## src/rtl/memoria_principal_responder.sv

```systemverilog
// Main-memory responder: fixed-latency line-fill reads over a valid/ready pair,
// plus a one-entry posted write-back buffer with read-after-write forwarding.
module memoria_principal_responder #(
  parameter int unsigned ADDR_WIDTH = 6,
  parameter int unsigned DATA_WIDTH = 16,
  parameter int unsigned LATENCY    = 3,
  parameter string       INIT_FILE  = ""
) (
  input  logic                  clock,
  input  logic                  reset,
  input  logic                  req_valid,
  output logic                  req_ready,
  input  logic                  req_write,
  input  logic [ADDR_WIDTH-1:0] req_addr,
  input  logic [DATA_WIDTH-1:0] req_wdata,
  output logic                  resp_valid,
  input  logic                  resp_ready,
  output logic [DATA_WIDTH-1:0] resp_rdata,
  output logic                  busy
);

  localparam int unsigned DEPTH = 1 << ADDR_WIDTH;
  localparam int unsigned CNT_W = 4;
  localparam logic [CNT_W-1:0] RD_CNT_INIT = CNT_W'(LATENCY - 1);
  localparam logic [CNT_W-1:0] WB_CNT_INIT = CNT_W'(LATENCY);
  localparam logic [CNT_W-1:0] CNT_ONE     = CNT_W'(1);

  if (LATENCY < 1 || LATENCY > 15) begin : g_bad_latency
    $error("memoria_principal_responder: LATENCY must be within 1..15");
  end

  if (INIT_FILE != "") begin : g_init_file
    $warning("memoria_principal_responder: INIT_FILE image not loaded; ramp image used");
  end

  typedef enum logic [1:0] {
    RD_IDLE,
    RD_WAIT,
    RD_RESP
  } rd_state_e;

  typedef logic [DATA_WIDTH-1:0] mem_t [DEPTH];

  // Power-up image: the ramp mem[i] = i+1.
  function automatic mem_t mem_image();
    mem_t m;
    for (int unsigned i = 0; i < DEPTH; i++) begin
      m[i] = DATA_WIDTH'(i + 1);
    end
    return m;
  endfunction

  mem_t mem = mem_image();

  rd_state_e             rd_state_q, rd_state_d;
  logic [CNT_W-1:0]      rd_cnt_q, rd_cnt_d;
  logic [ADDR_WIDTH-1:0] rd_addr_q, rd_addr_d;
  logic                  resp_valid_q, resp_valid_d;
  logic [DATA_WIDTH-1:0] resp_rdata_q, resp_rdata_d;
  logic                  busy_q, busy_d;

  logic                  wb_valid_q, wb_valid_d;
  logic [CNT_W-1:0]      wb_cnt_q, wb_cnt_d;
  logic [ADDR_WIDTH-1:0] wb_addr_q, wb_addr_d;
  logic [DATA_WIDTH-1:0] wb_data_q, wb_data_d;
  logic                  mem_we;

  logic                  rd_accept;
  logic                  wr_accept;
  logic [ADDR_WIDTH-1:0] cap_addr;
  logic [DATA_WIDTH-1:0] cap_data;

  // A pending write only blocks another write; reads may overlap the drain.
  assign req_ready  = (rd_state_q == RD_IDLE) && !(wb_valid_q && req_write);
  assign rd_accept  = req_valid && req_ready && !req_write;
  assign wr_accept  = req_valid && req_ready && req_write;

  assign resp_valid = resp_valid_q;
  assign resp_rdata = resp_rdata_q;
  assign busy       = busy_q;

  // Capture source; LATENCY=1 samples straight off the request address.
  always_comb begin
    cap_addr = (rd_state_q == RD_IDLE) ? req_addr : rd_addr_q;
    cap_data = mem[cap_addr];
    if (wb_valid_q && (wb_addr_q == cap_addr)) begin
      cap_data = wb_data_q;
    end
  end

  // Read FSM next state and response register.
  always_comb begin
    rd_state_d   = rd_state_q;
    rd_cnt_d     = rd_cnt_q;
    rd_addr_d    = rd_addr_q;
    resp_rdata_d = resp_rdata_q;
    unique case (rd_state_q)
      RD_IDLE: begin
        if (rd_accept) begin
          rd_addr_d = req_addr;
          if (LATENCY == 1) begin
            resp_rdata_d = cap_data;
            rd_state_d   = RD_RESP;
          end else begin
            rd_cnt_d   = RD_CNT_INIT;
            rd_state_d = RD_WAIT;
          end
        end
      end
      RD_WAIT: begin
        rd_cnt_d = rd_cnt_q - CNT_ONE;
        if (rd_cnt_q == CNT_ONE) begin
          resp_rdata_d = cap_data;
          rd_state_d   = RD_RESP;
        end
      end
      RD_RESP: begin
        if (resp_ready) begin
          rd_state_d = RD_IDLE;
        end
      end
      default: rd_state_d = RD_IDLE;
    endcase
  end

  // Posted write buffer: drains into the array LATENCY edges after acceptance.
  always_comb begin
    wb_valid_d = wb_valid_q;
    wb_cnt_d   = wb_cnt_q;
    wb_addr_d  = wb_addr_q;
    wb_data_d  = wb_data_q;
    mem_we     = 1'b0;
    if (wb_valid_q) begin
      wb_cnt_d = wb_cnt_q - CNT_ONE;
      if (wb_cnt_q == CNT_ONE) begin
        mem_we     = 1'b1;
        wb_valid_d = 1'b0;
      end
    end
    if (wr_accept) begin
      wb_valid_d = 1'b1;
      wb_cnt_d   = WB_CNT_INIT;
      wb_addr_d  = req_addr;
      wb_data_d  = req_wdata;
    end
  end

  always_comb begin
    resp_valid_d = (rd_state_d == RD_RESP);
    busy_d       = (rd_state_d != RD_IDLE) || wb_valid_d;
  end

  always_ff @(posedge clock or negedge reset) begin
    if (!reset) begin
      rd_state_q   <= RD_IDLE;
      rd_cnt_q     <= '0;
      rd_addr_q    <= '0;
      resp_valid_q <= 1'b0;
      resp_rdata_q <= '0;
      busy_q       <= 1'b0;
      wb_valid_q   <= 1'b0;
      wb_cnt_q     <= '0;
      wb_addr_q    <= '0;
      wb_data_q    <= '0;
    end else begin
      rd_state_q   <= rd_state_d;
      rd_cnt_q     <= rd_cnt_d;
      rd_addr_q    <= rd_addr_d;
      resp_valid_q <= resp_valid_d;
      resp_rdata_q <= resp_rdata_d;
      busy_q       <= busy_d;
      wb_valid_q   <= wb_valid_d;
      wb_cnt_q     <= wb_cnt_d;
      wb_addr_q    <= wb_addr_d;
      wb_data_q    <= wb_data_d;
    end
  end

  // Storage array is never reset.
  always_ff @(posedge clock) begin
    if (mem_we) begin
      mem[wb_addr_q] <= wb_data_q;
    end
  end

endmodule

```

## config.mk

```make
export PLATFORM = asap7
export DESIGN_NAME = memoria_principal_responder
export DESIGN_NICKNAME = d
export VERILOG_FILES = /design/src/rtl/memoria_principal_responder.sv
export SDC_FILE = /design/constraint.sdc
export NUM_CORES = 1
export LEC_CHECK = 0
export ABC_AREA = 1
export BUFFER_PORTS_ARGS = -buffer_cell BUFx3_ASAP7_75t_R
export CORE_ASPECT_RATIO = 0.75
export CORE_MARGIN = 1
export CORE_UTILIZATION = 35
export CORNER = BC
export CTS_CLUSTER_SIZE = 14
export DETAILED_ROUTE_END_ITERATION = 10
export GPL_ROUTABILITY_DRIVEN = 0
export GPL_TIMING_DRIVEN = 0
export PLACE_DENSITY = 0.62
export SLEW_MARGIN = 20
export SYNTH_ARGS = -nofsm -noshare
export SYNTH_HDL_FRONTEND = slang
export SYNTH_SLANG_ARGS = --single-unit
```

## constraint.sdc

```tcl
# times in ps, capacitances in fF
create_clock -name clock -period 600 [get_ports clock]
set_input_delay 30 -clock clock [delete_from_list [all_inputs] [get_ports clock]]
set_output_delay 30 -clock clock [all_outputs]
set_load 0.5 [all_outputs]
```

---- Word-level counts from Yosys, hierarchy flattened ----
Memory sizes are Yosys's and may differ from the RTL's.
Cells that the tools add are included.
word-level totals
  flip-flop bits (word level) ............. 57
  memory bits (writable) .................. 1024
  bits of input ports ..................... 27
  output and inout port bits .............. 19
  memories kept ........................... 1
operators by class
  add/sub/neg operators ................... 2
  equality and inequality tests ........... 7
  multiplexer cells ....................... 17
  reduce and logical (&&, ||, !) cells .... 16
memories
  name  depth  width  read ports  clocked after Yosys merged registers in  write ports  line  source
  mem   64     16     1           0                                        1            53    mem_t mem = mem_image();
operators by type and width
  kind                   count
  $mux W16               1
  $mux W4                3
  $eq A4 B1 Y1 const B   2
  $pmux W4 S2            1
  $sub A4 B1 Y4 const B  2
  $mux W1                7
  $eq A6 B6 Y1           1
  $logic_and A1 B1 Y1    6
  $mux W2                3
  $mux W6                1
  $pmux W2 S3            1
  $reduce_and A2 Y1      3
  $reduce_bool A2 Y1     3
  $eq A2 B2 Y1 const B   2
  $eq A2 B1 Y1 const B   1
  $logic_not A1 Y1       2
  $logic_not A2 Y1       1
  $ne A2 B2 Y1 const B   1
  $logic_or A1 B1 Y1     1

---- Depth between registers and ports, before layout ----
Gate-level depths: netlist of the first run.
  depth after elaboration ................. 9
  mapped depth ............................ 15
  depth with buffers taken out ............ 12

---- Worst setup path after synthesis of the first run ----
OpenSTA, ideal clock, no wires.
  path type ............................... reg-to-reg
  start ................................... register rd_state_q[0]
  end ..................................... register resp_rdata_q[3], in the netlist resp_rdata[3]
  setup time .............................. 15.0 ps
  arrival time ............................ 255.9 ps
  required time ........................... 585.0 ps
  path slack .............................. 329.1 ps
  cell stages (with the launch flop) ...... 16
  path buffers ............................ 4
  clock period less this slack ............ 270.9 ps
  path through ............................ DFFASRHQNx1 BUFx4f NAND2x2 INVx3 NOR2x1 AO21x1 BUFx2 INVx1 BUFx4f BUFx2 OAI21x1 AOI21x1 NOR2x1 OAI21x1 NOR2x1 OAI21x1
between the ends
  word-level cells in the longest chain between the ends .. 5
ends and longest elaborated chain
  what                                                     line  source
  from (decl)                                              55    rd_state_e rd_state_q, rd_state_d;
  from (signal assigned)                                   166   rd_state_q <= rd_state_d;
  branches (longest 5 deep; another with $mem_v2 Z64 W16)  --
  to (signal assigned)                                     170   resp_rdata_q <= resp_rdata_d;
  to (decl)                                                59    logic [DATA_WIDTH-1:0] resp_rdata_q, resp_rdata_d;
Parallel ways; which one is timed is not known.
A chain may end at the register's enable or synchronous reset.

---- Worst setup path in the final report of the first run ----
  start ................................... register rd_state_q[0]
  end ..................................... register resp_rdata_q[2], in the netlist resp_rdata[2]
Same word-level chain as after synthesis.

==> impl_results.md, run 1 <==
* Status: completed
* Overall power at 17.60 mW
* Crit path kind: reg -> reg
* Pre-CTS setup slack at 219.8 ps
* Crit Reg-Reg Endpoint: resp_rdata[2]
* Post-Layout Cell Count at 6891
* Final nets at 6445
* WP data required at 664 ps
* TritonCTS buffer count at 87
* Chip Width at 56.70 um
* DRC Markers at 0
* Unique masters post-synth at 34
* Slew @ Worst Pin at 152.8 ps
* Worst Path Max Fanout at 10
* Leakage at 527.7 nW
* Post-Place Cell Area at 805.0 um2
* I/O Buffers at 45
* Post-route setup slack at 194.0 ps
* RSZ-0062 raised after global routing: false
* Worst reg2reg setup slack at 194 ps
* Power density of the placed cells at 20570 nW/um2
* Finished Core Util at 38.41%
* Reg2reg path depth at 12
* WL final at 30.53 mm
* Fin. Hold Viols at 0
* Relative slew slack at 52.24%
* CTS Sinks at 1080
* Synth Instances at 6095
* Clock skew at 14.06 ps
* Period utilization at 67.67%
* Crit path cell chain: BUFx4f -> NAND3x1 -> NAND2x2 -> BUFx2 -> BUFx2 -> AOI21x1 -> OAI21x1 -> AOI21x1 -> NOR2x1 -> NOR2x1 -> NOR2x1 -> OAI21x1
* Setup TNS at 0 ps
* Worst VDD drop at 8.079 mV
* Area Growth Syn to Fin at 8.970%
* Worst Path Arrival at 470 ps
* Final hold slack at 5.995 ps
* Setup crit start: rd_state_q[0]
* # setup viols final at 0
* Slowest CP cell: NAND3x1
* Post-CTS setup buffer count at 0
* Max-cap violations at 0
* Pin count of the biggest net entering global routing at 57
* Critical path depth at 12
* Vias at 62451
* Die Y at 43.02 um
* DRT antenna net count at 0
* Core footprint at 2228 um2
* CTS root buf: BUFx16f
* Placed cell count at 6650
* Die area at 2439 um2
* Fin area at 855.8 um2
* Mapped Area at 785.4 um2
* Delay-heaviest family, CP: simple AND/OR/NAND/NOR gates
* CP Launch Type: flip-flop
* Share of layout cells above drive strength 1 at 20.96%
* Buf/Inv on CP at 3
* Number of global-route vias before repair at 49762
* RR Startpoint: rd_state_q[0]
* Min Tclk post-route at 406.0 ps
* CP dominant cell by count: NOR2x1
* Max-slew violations at 0
* CTS max path bufs at 3
* Yosys reg bits at 1080
* Vias per cell at 9.063
* Initial core utilization at 35.25%
* Fmax at 2463 MHz
* Total gr overflow at 0
* TritonCTS clock tree: built
* Site row count at 151
* DP Wirelength at 21.93 mm
* Antenna cells at 0
* Clk slew on worst S/H paths at 12 ps
* Tot GR Track Use at 14.44%
* Min-Delay Path Class: in -> async
* Critical Path End Type: flip-flop
* Clock H-tree levels at 3
* Drt first pass iters at 4
* CP peak stage delay at 62 ps
* Global-route wire length before repair at 39.54 mm
* Iter 0 DRT Violations at 1129
* Worst skew pair latency at 88 ps
* Post-Syn Area per Cell at 0.1289 um2
* Syn. warnings at 1
* Boundary pin count at 46
* Average routed wire per standard cell at 4.430 um
* Part of the Yosys area used for sequential elements at 40.72%
* CP Capture Point: resp_rdata[2]
==> worst min-delay path by stage <==
stage | start | cells after the start | end | slack (ps)
floorplan | reset | 0 | busy | 13
global placement | req_wdata[7] | 2 | wb_data_q[7] | 44
detailed placement | mem[59][9] | 2 | mem[59][9] | 44
CTS | req_wdata[5] | 6 | wb_data_q[5] | 0.3
global route | reset | 7 | rd_state_q[1] | 4
finish | reset | 7 | rd_state_q[1] | 6
==> tightest hold or removal path, stage by stage <==
cell and delay, ps:
BUFx2 10, BUFx2 12, BUFx2 12, BUFx2 11, BUFx2 11, BUFx3 11, BUFx2 16
==> layout by cell type (no fill, tap or decap), types with 19 or more instances in the layout <==
master,count
OAI21x1,420
NAND2x1,737
BUFx3,94
DFFASRHQNx1,56
DFFHQNx1,1024
OA21x2,470
AO21x1,837
BUFx24,79
AND3x1,60
AOI211x1,122
AOI21x1,389
NOR2x1,974
AOI221x1,19
TIEHIx1,56
INVx1,336
NOR3x1,43
BUFx2,634
==> power breakdown <==
part | internal, mW | switching [mW] | total, mW
clock | 1.94 | 1.12 | 3.06
sequential | 4.28 | 0.643 | 4.93
combinational | 3.18 | 6.44 | 9.61
total | 9.40 | 8.20 | 17.6
==> registers in the layout (all words and copies together), names as in the netlist <==
name / flops
resp_rdata: 16
rd_cnt_q: 4
wb_valid_q: 1
wb_data_q: 16
wb_addr_q: 6
rd_addr_q: 6
wb_cnt_q: 4
mem: 1024
rd_state_q: 2
busy: 1
==> layer usage <==
layer  track usage, %  vias up  routed length (um)
M1                  -    20526                   -
M2              34.02    34806               10940
M3              24.12     6301               12200
M4              10.40      692                6237
M5              2.689      108                 883
M6             0.6338       18                 200
M7             0.2513        -                  66
==> kinds of logic after synthesis <==
kind of cell | count (synthesis) | synth area share [%]
xor gates and xnor gates | 5 | 0.1040
other | 1 | 0.005569
and+or+nand+nor | 1850 | 21.13
buffers and inverters | 901 | 7.361
AOI/OAI and AO/OA | 2258 | 30.67
DFF | 1080 | 40.72
==> cell usage after synthesis <==
cell,number,area share [%]
BUFx3,49,0.55
NAND3x2,1,0.037
BUFx2,489,4.5
NAND2x1,737,8.2
DFFASRHQNx1,56,2.7
OR4x1,3,0.039
NAND2x2,5,0.093
TIEHIx1,1,0.0056
NOR3x1,43,0.88
OAI21x1,420,6.2
NOR2x1,974,11
AOI21x1,389,5.8
BUFx4,4,0.052
XOR2x1,1,0.022
OA21x2,470,6.1
INVx1,336,1.9
XNOR2x2,1,0.020
BUFx5,5,0.074
OR2x2,1,0.011
BUFx4f,7,0.10
AOI221x1,19,0.49
AOI211x1,122,2.7
AND2x2,17,0.19
AND3x1,60,0.67
INVx3,2,0.019
DFFHQNx1,1024,38
BUFx6f,8,0.15
AND4x1,2,0.026
XOR2x2,3,0.061
INVx2,1,0.0074
NAND3x1,6,0.12
OR3x1,1,0.011
AO21x1,837,9.3
AOI22x1,1,0.019
==> repair_timing <==
item	CTS	global route
resized for setup	0	0
hold buffers	129	3
hold endpoints to repair	92	31
==> cell type report <==
cell class | instances | area [um2]
Fill cell | 10381 | 1372
Sequential cell | 1080 | 319.8
Tie cell | 56 | 2.449
Clock buffer | 101 | 38.39
Buffer | 562 | 42.91
Multi-Input combinational cell | 4113 | 407.7
Inverter | 339 | 14.90
Timing Repair Buffer | 179 | 14.20
Clock inverter | 6 | 2.187
Tap cell | 455 | 13.27
Note: power is estimated with default switching activity, not from simulation.
==> run 2: changes to the inputs <==
- PLACE_DENSITY: 0.62 -> 0.63
- clock period: 600 -> 340 ps (I/O delays scaled with it)
==> impl_results.md, run 2 (same netlist as run 1, synthesis figures left out) <==
* Status: finished, violations left
* Failing checks: setup timing
* Max reg flops at 1024
* TritonCTS clock tree: built
* Largest register by flop count: mem
* Worst Path Max Fanout at 10
* CTS root buf: BUFx16f
* Reg2reg path depth at 15
* RSZ-0062 raised after global routing: true
* RR Startpoint: rd_state_q[1]
* Total gr overflow at 0
* CTS max path bufs at 3
* Max-slew violations at 0
* Tot GR Track Use at 14.29%
* Fmax at 2885 MHz
* Clock skew at 13.13 ps
* Min Tclk post-route at 346.6 ps
* Clk pwr share at 17.2%
* Leakage at 541.6 nW
* Reported net switching power at 14.64 mW
* Clock H-tree levels at 3
* Vias per cell at 8.947
* Die Y at 43.02 um
* Drt first pass iters at 7
* WP data required at 406 ps
* Site row count at 151
* CP Launch Type: flip-flop
* Core footprint at 2228 um2
* Fin. Hold Viols at 0
* Final nets at 6518
* Worst skew pair latency at 87 ps
* Average routed wire per standard cell at 4.357 um
* Sw Share at 46.13%
* Share of layout cells above drive strength 1 at 22.21%
* Crit Reg-Reg Endpoint: resp_rdata[15]
* Relative slew slack at 63.95%
* Worst VDD drop at 13.76 mV
* Period utilization at 101.9%
* DP Wirelength at 21.82 mm
* WL final at 30.35 mm
* Worst reg2reg setup slack at -7 ps
* Clk slew on worst S/H paths at 12 ps
* Die area at 2439 um2
* Chip Width at 56.70 um
* Commonest non-fill, non-tap cell in the layout: DFFHQNx1
* Antenna cells at 0
* Slew @ Worst Pin at 115.4 ps
* Critical Path End Type: flip-flop
* Power share of the combinational group at 55.4%
* Worst Path Arrival at 413 ps
* Iter 0 DRT Violations at 1331
* Crit path kind: reg -> reg
* Hold path start: req_addr[1]
* Sequential fraction of design power at 27.4%
* Most frequent cells in the layout: 1024 x DFFHQNx1, 967 x NOR2x1, 837 x AO21x1
* Power density of the placed cells at 36450 nW/um2
* Boundary pin count at 46
* # setup viols final at 11
* Hold path cells at 7
* I/O Buffers at 45
* Max-cap violations at 0
* Vias at 62333
* Global-route wire length before repair at 39.27 mm
* DRT antenna net count at 0
* Area Growth Syn to Fin at 10.82%
* Initial core utilization at 35.25%
* Hold Path End: wb_addr_q[1]
* CTS Sinks at 1080
* DRC Markers at 0
* Min-Delay Path Class: in -> reg
* TritonCTS buffer count at 87
* Pin count of the biggest net entering global routing at 57
* Pre-CTS setup slack at -36.63 ps
* Setup TNS at -32.70 ps
* Final hold slack at 15.01 ps
* Post-route setup slack at -6.601 ps
* Pint at 17.09 mW
* Number of global-route vias before repair at 49863
[run 2: timing repair]
item | in CTS | in global routing
endpoints found under the hold margin | 95 | 30
hold buffers | 158 | 4
pin swaps | 15 | 61
endpoints found under the setup margin | 16 | 16
setup buffers | 9 | 30
gates resized for setup | 109 | 124
gates cloned | 0 | 4
[run 2: final cells by class]
cell class | count | area, um2
multi-input combinational | 4113 | 409.2
clock inverter | 6 | 2.187
inverter | 339 | 15.05
timing repair buffer | 252 | 21.10
buffer | 562 | 48.38
sequential | 1080 | 319.8
tie | 56 | 2.449
tap | 455 | 13.27
clock buffer | 104 | 38.97
fill | 10302 | 1358
[run 2: power by group through the flow]
stage                     Combinational (mW)  Sequential [mW]  Clock [mW]
after floorplan                         12.4             8.67           0
after global placement                  16.2             8.84           0
after detailed placement                16.2             8.84           0
after CTS                               16.5             8.68        5.41
after global routing                    17.7             8.76        5.56
final                                   17.6             8.70        5.45
[run 2: worst max path at each step]
stage / start / end / slack [ps] / cells after the start
floorplan: rd_state_q[0] / resp_rdata[3] / 69 / 15
global placement: rd_state_q[0] / resp_rdata[2] / -36 / 12
detailed placement: rd_state_q[0] / resp_rdata[2] / -37 / 12
CTS: rd_state_q[1] / resp_rdata[10] / 0.04 / 14
global route: rd_state_q[1] / resp_rdata[12] / -5 / 15
finish: rd_state_q[1] / resp_rdata[15] / -7 / 15
[run 2: metal layers]
metal / part of all wire [%] / track usage (%) / vias up / routed length, um
M7: 0.17 / 0.1788 / - / 52
M6: 0.80 / 0.5609 / 16 / 244
M5: 2.8 / 2.493 / 103 / 842
M4: 20 / 9.683 / 657 / 6141
M3: 41 / 24.33 / 6168 / 12320
M2: 35 / 33.91 / 34719 / 10750
M1: - / - / 20670 / -
[run 2: critical path, stage by stage (launching register included)]
cell	delay [ps]
DFFASRHQNx1	42
BUFx6f	20
AOI21x1	19
INVx2	15
NAND2x2	13
BUFx6f	19
BUFx6f	16
BUFx4f	19
AO21x1	24
NOR2x1	16
NOR3x1	19
OAI21x1	16
NOR2x1	19
OAI21x1	16
NOR2x1	14
OAI21x1	10
[run 2: stage by stage]
step	power [mW]	cells	cell area [um2]	utilization (%)
6_report	31.73	6967	870.4	39.07
5_1_grt	32.03	6967	870.4	39.07
4_1_cts	30.64	6927	861.3	38.66
3_5_place_dp	25.07	6650	805.0	36.13
3_3_place_gp	25.01	6650	805.0	36.13
2_1_floorplan	21.04	6150	787.8	-
==> run 3: changes to the inputs <==
--- a/config.mk
+++ b/config.mk
@@ -17,3 +17,3 @@
 export GPL_TIMING_DRIVEN = 0
-export PLACE_DENSITY = 0.63
+export PLACE_DENSITY = 0.62
 export SLEW_MARGIN = 20
==> constraint.sdc (replaced) <==
# times in ps, capacitances in fF
create_clock -name clock -period 350 [get_ports clock]
set_input_delay 17.5 -clock clock [delete_from_list [all_inputs] [get_ports clock]]
set_output_delay 17.5 -clock clock [all_outputs]
set_load 5 [all_outputs]
==> impl_results.md, run 3 (same netlist as run 1, synthesis figures left out) <==
* Status: finished, violations left
* Failing checks: setup timing
* Worst Path Max Fanout at 10
* Final nets at 6484
* Site row count at 151
* Drt first pass iters at 5
* TritonCTS clock tree: built
* DRT antenna net count at 0
* CP Launch Type: flip-flop
* Tot GR Track Use at 14.48%
* WP data required at 417 ps
* CTS Sinks at 1080
* Post-route setup slack at -2.303 ps
* Power share of the combinational group at 55.1%
* Clk pwr share at 17.2%
* Relative slew slack at 62.50%
* Worst skew pair latency at 88 ps
* Iter 0 DRT Violations at 1301
* Vias at 63024
* CTS max path bufs at 3
* Worst Path Arrival at 419 ps
* DRC Markers at 0
* Post-Layout Cell Count at 6930
* Sequential fraction of design power at 27.7%
* # setup viols final at 3
* Share of layout cells above drive strength 1 at 21.76%
* Finished Core Util at 38.75%
* Sw Share at 46.61%
* Largest register by flop count: mem
* Global-route wire length before repair at 39.66 mm
* Period utilization at 100.7%
* Placed cell count at 6650
* Min-Delay Path Class: in -> async
* Clock skew at 14.11 ps
* Critical Path End Type: flip-flop
* Antenna cells at 0
* DP Wirelength at 21.93 mm
* Clock H-tree levels at 3
* Most frequent cells in the layout: 1024 x DFFHQNx1, 971 x NOR2x1, 837 x AO21x1
* Boundary pin count at 46
* Max-cap violations at 0
* WL final at 30.62 mm
* Total gr overflow at 0
* Die Y at 43.02 um
* Chip Width at 56.70 um
* Crit path kind: reg -> reg
* Number of global-route vias before repair at 50040
* I/O Buffers at 45
* Fin. Hold Viols at 0
* Reported net switching power at 14.23 mW
* Power density of the placed cells at 35360 nW/um2
* Leakage at 534.4 nW
* Max reg flops at 1024
* Vias per cell at 9.094
* TritonCTS buffer count at 87
* Die area at 2439 um2
* Area Growth Syn to Fin at 9.932%
* Pint at 16.30 mW
* Slew @ Worst Pin at 120.0 ps
* CTS root buf: BUFx16f
* Worst VDD drop at 11.94 mV
* Clk slew on worst S/H paths at 12 ps
* Pin count of the biggest net entering global routing at 57
* Commonest non-fill, non-tap cell in the layout: DFFHQNx1
* Initial core utilization at 35.25%
* Fmax at 2838 MHz
* Min Tclk post-route at 352.3 ps
* Reg2reg path depth at 13
* Average routed wire per standard cell at 4.419 um
* Core footprint at 2228 um2
* Max-slew violations at 0
## run 3: changes by cell type in the layout (fill, tap and decap cells not counted), moves of 3 or more
cell        previous run  this run
NOR3x2                 3         8
BUFx6f                41        25
CKINVDCx16             0         3
NOR2x1               967       971
NOR3x1                40        35
BUFx4f                38        25
BUFx3                142       127
BUFx2                585       605
BUFx12f               14         2
NOR2x2                 7         3
## run 3: worst paths after layout
path / from / end / slack (ps)
max: rd_state_q[0] / resp_rdata[3] / -2
min: reset / rd_state_q[1] / 7
min reg2reg: mem[60][8] / mem[60][8] / 45
max reg2reg: rd_state_q[0] / resp_rdata[3] / -2
max in group asynchronous: reset / resp_rdata[2] / 240
min in group clock: req_addr[1] / wb_addr_q[1] / 15
## run 3: cell type report
type                       count  area [um2]
fill                       10355        1365
multi-input combinational   4113       409.5
sequential                  1080       319.8
buffer                       562       45.50
clock buffer                 101       38.39
timing repair buffer         218       17.26
inverter                     339       14.99
tap                          455       13.27
tie                           56       2.449
clock inverter                 6       2.187
## run 3: per-stage QoR
step | hold WS (ps) | TNS [ps] | setup slack, ps | power (mW) | instance area [um2]
finish | 7.461 | -5.566 | -2.303 | 30.53 | 863.4
global route | 1.960 | -4.121 | -3.143 | 30.83 | 863.4
CTS | 0.3067 | -0.4758 | -0.3710 | 29.74 | 859.2
detailed placement | 31.79 | -403.9 | -30.23 | 24.46 | 805.0
global placement | 31.43 | -348.0 | -27.00 | 24.41 | 805.0
floorplan | 0.5965 | 0 | 79.13 | 20.50 | 787.8
## run 3: routing by layer
metal	global-route usage (%)	vias to the layer above	routed length [um]
M7	0.2331	-	51
M6	0.5307	18	198
M5	2.673	112	899
M4	10.34	733	6194
M3	24.33	6358	12290
M2	34.11	35210	10980
M1	-	20593	-
## run 3: repair_timing
action / CTS / global route
endpoints found under the hold margin: 95 / 31
gates resized for setup: 75 / 61
pin swaps: 7 / 19
hold buffers: 157 / 3
setup buffers: 3 / 8
endpoints found under the setup margin: 16 / 16
## run 3: worst max-delay path: stages, from the launching register on
cell and delay [ps]:
DFFASRHQNx1 43, BUFx6f 21, BUFx6f 17, NAND3x2 15, NAND2x2 16, BUFx3 26, BUFx3 33, AOI211x1 38
OAI21x1 18, AOI21x1 12, OAI21x1 11, NOR2x1 18, NOR2x1 17, OAI21x1 11
## run 3: power by group through the flow
stage	Sequential (mW)	Combinational, mW	Clock (mW)
after floorplan	8.42	12.1	0
after global placement	8.58	15.8	0
after detailed placement	8.59	15.9	0
after CTS	8.43	16.1	5.21
after global routing	8.51	17.0	5.36
final	8.45	16.8	5.24
